**src/rtl/subtractor_serial_pkg.sv**
```systemverilog
// Shared definitions for the digit-serial 16-bit subtractor.
// Holds the FSM state type and the digit-counter width helper.
package subtractor_serial_pkg;

    localparam int DATA_W = 16;

    typedef enum logic [1:0] {
        IDLE = 2'd0,
        CALC = 2'd1,
        DONE = 2'd2
    } state_t;

    // Width of a counter that must hold 0 .. digits-1; never narrower than one bit.
    function automatic int cntWidth(input int digits);
        return (digits <= 1) ? 1 : $clog2(digits);
    endfunction

endpackage

```
**src/rtl/subtractor_digit.sv**
```systemverilog
// Combinational W-bit ripple subtractor with borrow-in and borrow-out.
// Computes i_a - i_b - i_bin one bit at a time, LSB first.
module subtractor_digit #(
    parameter int W = 4
) (
    input  logic [W-1:0] i_a,
    input  logic [W-1:0] i_b,
    input  logic         i_bin,
    output logic [W-1:0] o_diff,
    output logic         o_bout
);

    logic [W:0] w_borrow;

    // Full-subtractor chain: each bit borrows when a < b + borrow-in.
    always_comb begin
        w_borrow    = '0;
        o_diff      = '0;
        w_borrow[0] = i_bin;
        for (int i = 0; i < W; i++) begin
            o_diff[i]       = i_a[i] ^ i_b[i] ^ w_borrow[i];
            w_borrow[i + 1] = (~i_a[i] & i_b[i]) | (~i_a[i] & w_borrow[i]) | (i_b[i] & w_borrow[i]);
        end
    end

    assign o_bout = w_borrow[W];

endmodule

```
**src/rtl/subtractor_serial_16b.sv**
```systemverilog
// Digit-serial 16-bit subtractor: diff = (in0 - in1 - bin) mod 2^16.
// One DIGIT_W-bit digit is processed per cycle, LSB digit first, with a
// valid/ready handshake on both the operand and result sides.
// Optional feature: define SUBTRACTOR_SERIAL_16B_OVF_EN to compile in
// two's-complement overflow detection on ovf; otherwise ovf is tied to 0.
module subtractor_serial_16b
    import subtractor_serial_pkg::*;
#(
    parameter int DIGIT_W = 4
) (
    input  logic        clk,
    input  logic        rst_n,
    input  logic        in_val,
    output logic        in_rdy,
    input  logic [15:0] in0,
    input  logic [15:0] in1,
    input  logic        bin,
    output logic        out_val,
    input  logic        out_rdy,
    output logic [15:0] diff,
    output logic        bout,
    output logic        ovf
);

    localparam int N     = (DIGIT_W > 0) ? (DATA_W / DIGIT_W) : 1;
    localparam int CNT_W = cntWidth(N);
    localparam logic [CNT_W-1:0] LAST_DIGIT = CNT_W'(N - 1);
    localparam logic [CNT_W-1:0] CNT_ONE    = CNT_W'(1);

    // Only digit widths that tile the 16-bit word exactly are meaningful.
    generate
        if (DIGIT_W < 1 || DIGIT_W > DATA_W || (DATA_W % DIGIT_W) != 0) begin : g_badDigitW
            $error("subtractor_serial_16b: DIGIT_W must divide 16 (1, 2, 4, 8 or 16)");
        end
    endgenerate

    state_t             r_state;
    logic               r_inRdy;
    logic               r_outVal;
    logic [15:0]        r_opA;
    logic [15:0]        r_opB;
    logic               r_borrow;
    logic [CNT_W-1:0]   r_cnt;
    logic [15:0]        r_work;
    logic [15:0]        r_diff;
    logic               r_bout;

    logic [3:0]         w_base;
    logic [DIGIT_W-1:0] w_digA;
    logic [DIGIT_W-1:0] w_digB;
    logic [DIGIT_W-1:0] w_digDiff;
    logic               w_digBout;
    logic [15:0]        w_merged;

    assign w_base = 4'(int'(r_cnt) * DIGIT_W);
    assign w_digA = r_opA[w_base +: DIGIT_W];
    assign w_digB = r_opB[w_base +: DIGIT_W];

    subtractor_digit #(
        .W (DIGIT_W)
    ) u_digit (
        .i_a    (w_digA),
        .i_b    (w_digB),
        .i_bin  (r_borrow),
        .o_diff (w_digDiff),
        .o_bout (w_digBout)
    );

    // Partial result with the digit being computed this cycle dropped into place.
    always_comb begin
        w_merged = r_work;
        w_merged[w_base +: DIGIT_W] = w_digDiff;
    end

    // Handshake FSM plus serial datapath; outputs only change at acceptance end-of-CALC.
    always_ff @(posedge clk) begin
        if (!rst_n) begin
            r_state  <= IDLE;
            r_inRdy  <= 1'b0;
            r_outVal <= 1'b0;
            r_opA    <= '0;
            r_opB    <= '0;
            r_borrow <= 1'b0;
            r_cnt    <= '0;
            r_work   <= '0;
            r_diff   <= '0;
            r_bout   <= 1'b0;
        end else begin
            case (r_state)
                IDLE: begin
                    r_inRdy <= 1'b1;
                    if (in_val && r_inRdy) begin
                        r_opA    <= in0;
                        r_opB    <= in1;
                        r_borrow <= bin;
                        r_cnt    <= '0;
                        r_work   <= '0;
                        r_inRdy  <= 1'b0;
                        r_state  <= CALC;
                    end
                end
                CALC: begin
                    r_work   <= w_merged;
                    r_borrow <= w_digBout;
                    r_cnt    <= r_cnt + CNT_ONE;
                    if (r_cnt == LAST_DIGIT) begin
                        r_diff   <= w_merged;
                        r_bout   <= w_digBout;
                        r_outVal <= 1'b1;
                        r_state  <= DONE;
                    end
                end
                DONE: begin
                    if (out_rdy) begin
                        r_outVal <= 1'b0;
                        r_inRdy  <= 1'b1;
                        r_state  <= IDLE;
                    end
                end
                default: begin
                    r_inRdy  <= 1'b0;
                    r_outVal <= 1'b0;
                    r_state  <= IDLE;
                end
            endcase
        end
    end

`ifdef SUBTRACTOR_SERIAL_16B_OVF_EN
    logic r_ovf;

    // Signed overflow: operand signs differ and the result sign departs from the minuend.
    always_ff @(posedge clk) begin
        if (!rst_n) begin
            r_ovf <= 1'b0;
        end else if (r_state == CALC && r_cnt == LAST_DIGIT) begin
            r_ovf <= (r_opA[15] != r_opB[15]) && (w_merged[15] != r_opA[15]);
        end
    end

    assign ovf = r_ovf;
`else
    assign ovf = 1'b0;
`endif

    assign in_rdy  = r_inRdy;
    assign out_val = r_outVal;
    assign diff    = r_diff;
    assign bout    = r_bout;

endmodule
```
**config.mk**
```make
export PLATFORM = asap7
export DESIGN_NAME = subtractor_serial_16b
export DESIGN_NICKNAME = d
export VERILOG_FILES = /design/src/rtl/subtractor_serial_pkg.sv /design/src/rtl/subtractor_digit.sv /design/src/rtl/subtractor_serial_16b.sv
export SDC_FILE = /design/constraint.sdc
export NUM_CORES = 1
export LEC_CHECK = 0
export BUFFER_PORTS_ARGS = -buffer_cell BUFx2_ASAP7_75t_R
export CAP_MARGIN = 20
export CORE_MARGIN = 1.5
export CORE_UTILIZATION = 61
export CORNER = BC
export DETAILED_ROUTE_END_ITERATION = 10
export PLACE_DENSITY = 0.95
export SYNTH_ARGS = -nofsm -noshare
export SYNTH_HDL_FRONTEND = slang
export SYNTH_SLANG_ARGS = --single-unit
```
**constraint.sdc**
```tcl
# times in ps, capacitances in fF
create_clock -name clk -period 700 [get_ports clk]
set_input_delay 70 -clock clk [delete_from_list [all_inputs] [get_ports clk]]
set_output_delay 70 -clock clk [all_outputs]
set_load 2 [all_outputs]
```
==> impl_metrics.env <==
export IMPL_status="finished clean"
export IMPL_finalSetupTns_ps=0
export IMPL_synth_simple_area_share_pct=17.80
export IMPL_core_region_area_um2=70.96
export IMPL_period_share_pct=54.65
export IMPL_worst_setup_path_end_kind="register"
export IMPL_crit_buf_inv=4
export IMPL_ys_warn_count=1
export IMPL_drv_cap=0
export IMPL_synth_compound_area_share_pct=24.56
export IMPL_numCtsBuffers=9
export IMPL_reg2reg_depth=12
export IMPL_hold_viol=0
export IMPL_cts_tree="done"
export IMPL_ys_seq_area_share_pct=44.59
export IMPL_worstMarginPinSlew_ps=175.1
export IMPL_ios=57
export IMPL_avgRoutedWirePerCell_um=1.673
export IMPL_fp_dieW_um=11.54
export IMPL_cts_repair_resized=0
export IMPL_reg2reg_setup_slack_ps=317
export IMPL_layout_common_cells="DFFHQNx1, BUFx2, OA211x2, INVx1, NAND2x1"
export IMPL_p_leak_nw=33.01
export IMPL_io_buffers=55
export IMPL_ant_nets=0
export IMPL_syn_inst=340
export IMPL_cp_depth=12
export IMPL_drtPass1Iterations=4
export IMPL_via_per_inst=6.673
export IMPL_start_util_pct=62.67
export IMPL_drc=0
export IMPL_fin_crit_ps=382.5
export IMPL_pre_cts_slack_ps=315.8
export IMPL_final_common_cell="DFFHQNx1"
export IMPL_cp_start_kind="register"
export IMPL_fmax_ghz=2.614
export IMPL_synth_top_area_share_pct=44.59
export IMPL_final_nets=421
export IMPL_critPathTopFamily="flip-flops"
export IMPL_grt_use_total_pct=6.920
export IMPL_ys_types=24
export IMPL_timing_rr_start="r_cnt[1]$_SDFFE_PN0P_"
export IMPL_setup_viol=0
export IMPL_grt_pass1_vias=2804
export IMPL_cp_slowest_stage_delay_ps=99
export IMPL_drtIter0Drc=100
export IMPL_arrival_ps=427
export IMPL_ir_drop_uv=1709
export IMPL_clock_sinks=68
export IMPL_dieHeight_um=11.54
export IMPL_design_die_area_um2=133.1
export IMPL_antenna_cells=0
export IMPL_yosys_top_cells_area="DFFHQNx1, OA211x2, NAND2x1"
export IMPL_crit_path_end="r_work[3]$_SDFFE_PN0P_"
export IMPL_fin_hold_ws_ps=40.99
export IMPL_worstHoldPathCells=2
export IMPL_slew_viol_final=0
export IMPL_synthAdderAreaFrac_pct=1.836
export IMPL_row_count=31
export IMPL_hpwl_um=547.6
export IMPL_rsz0062_at_grt="no"
export IMPL_ys_seq_elements=68
export IMPL_cts_clk_slew_worst_paths_ps=27
export IMPL_synth_xor_area_share_pct=0
export IMPL_reg2reg_to="r_work[3]$_SDFFE_PN0P_"
export IMPL_place_congestion=0.5299
export IMPL_clkLatencyLatePin_ps=46
export IMPL_yosys_area_top_type="DFFHQNx1"
export IMPL_syn2layout_area_growth_pct=12.62
export IMPL_synth_area_um2=44.47
export IMPL_critPathLaunch="r_cnt[1]$_SDFFE_PN0P_"
export IMPL_grt_max_degree=73
export IMPL_slew_headroom_pct=45.28
export IMPL_cts_hold_buf=0
export IMPL_cp_max_fo=28
export IMPL_syn_num_nets=381
export IMPL_h_tree_depth=3
export IMPL_synth_avg_cell_area_um2=0.1308
export IMPL_grt_overflow_total=0
export IMPL_cts_setup_buffers=0
export IMPL_drive_above_1_share_pct=43.64
export IMPL_powerDensity_nw_per_um2=6959
export IMPL_route_vias_total=2983
export IMPL_grt_first_pass_wirelength_mm=1.234
export IMPL_crit_slowest_cell="DFFHQNx1"
export IMPL_hold_path_class="in2reg"
export IMPL_crit_type="reg2reg"
export IMPL_crit_required_ps=745
export IMPL_wl_um=748
export IMPL_cts_buffer_depth=2
export IMPL_path_cells="INVx1 > AO21x1 > OA21x2 > FAx1 > INVx1 > FAx1 > INVx1 > FAx1 > INVx1 > FAx1 > AND2x2 > AO32x1"
export IMPL_synth_comb_area_leader="compound AO/OA/AOI/OAI gates"
export IMPL_setup_ws_ps=317.5
export IMPL_clock_skew_ps=4.168
export IMPL_root_buffer="BUFx2"
[worst reg2reg max path, stage by stage, from the launching register on]
cell,delay (ps)
DFFHQNx1,99
INVx1,63
AO21x1,29
OA21x2,20
FAx1,17
INVx1,12
FAx1,17
INVx1,12
FAx1,17
INVx1,12
FAx1,39
AND2x2,23
AO32x1,23
[cells in the mapped netlist]
master and instances:
BUFx2 15, FAx1 4, TIELOx1 1, AND3x1 1
AND2x2 12, BUFx3 6, DFFHQNx1 68, NOR2x1 8
OR3x1 2, AND4x2 2, AND4x1 4, INVx1 52
BUFx6f 4, OA21x2 11, BUFx4f 1, AO32x1 12
OR4x1 1, BUFx12f 1, INVx4 1, OA211x2 58
OAI21x1 5, NAND2x1 47, AO21x1 12, OR2x2 12
[worst min path at each step]
stage	start	endpoint	slack (ps)
after floorplan	r_work[10]$_SDFFE_PN0P_	r_work[10]$_SDFFE_PN0P_	48
after global placement	r_work[6]$_SDFFE_PN0P_	r_work[6]$_SDFFE_PN0P_	49
after detailed placement	r_work[4]$_SDFFE_PN0P_	r_work[4]$_SDFFE_PN0P_	49
after CTS	in0[4]	r_opA[4]$_SDFFE_PN0P_	40
after global routing	in1[4]	r_opB[4]$_SDFFE_PN0P_	38
final	in1[0]	r_opB[0]$_SDFFE_PN0P_	41
[state kept, by name, summed over array words and instances, names as in the netlist]
| register | cells |
|---|---|
| r_state | 2 |
| r_cnt | 2 |
| in_rdy | 1 |
| r_work | 12 |
| r_opB | 16 |
| out_val | 1 |
| r_borrow | 1 |
| diff | 16 |
| bout | 1 |
| r_opA | 16 |
[per-layer routing]
layer	GRT usage, %	up-vias	wire length [um]
M1	-	1210	-
M4	2.942	42	63
M2	14.12	1589	276
M5	3.221	0	38
M6	0	0	0
M7	0	-	0
M3	13.58	142	370
[power by group]
part           total [mW]  switching [mW]  leakage (nW)  internal, mW
clock network       0.136          0.0560          1.98        0.0797
logic              0.0501          0.0237          19.9        0.0264
registers           0.163         0.00650          11.1         0.156
total               0.349          0.0862          33.0         0.262
[cells by family after synthesis]
kind of cell,count (synthesis)
compound gates,98
other cells,1
flops,68
buf+inv,80
simple gates,89
fa+ha+maj,4
[layout make-up]
cell class,count,area (um^2)
Clock buffer,14,2.114
Clock inverter,2,0.1750
Tie cell,1,0.04374
Fill cell,349,20.88
Tap cell,62,1.808
Multi-Input combinational cell,191,19.65
Inverter,53,2.362
Sequential cell,68,19.83
Timing Repair Buffer,56,4.097
[per-stage QoR]
step / total power [mW] / instances / util [%] / cell area (um^2)
6_report: 0.3485 / 447 / 70.58 / 50.08
3_3_place_gp: 0.2170 / 431 / 67.35 / 47.79
5_1_grt: 0.3558 / 447 / 70.58 / 50.08
4_1_cts: 0.3482 / 447 / 70.58 / 50.08
2_1_floorplan: 0.2119 / 340 / - / 44.47
3_5_place_dp: 0.2180 / 431 / 67.35 / 47.79
Note: power is estimated with default switching activity, not from simulation.
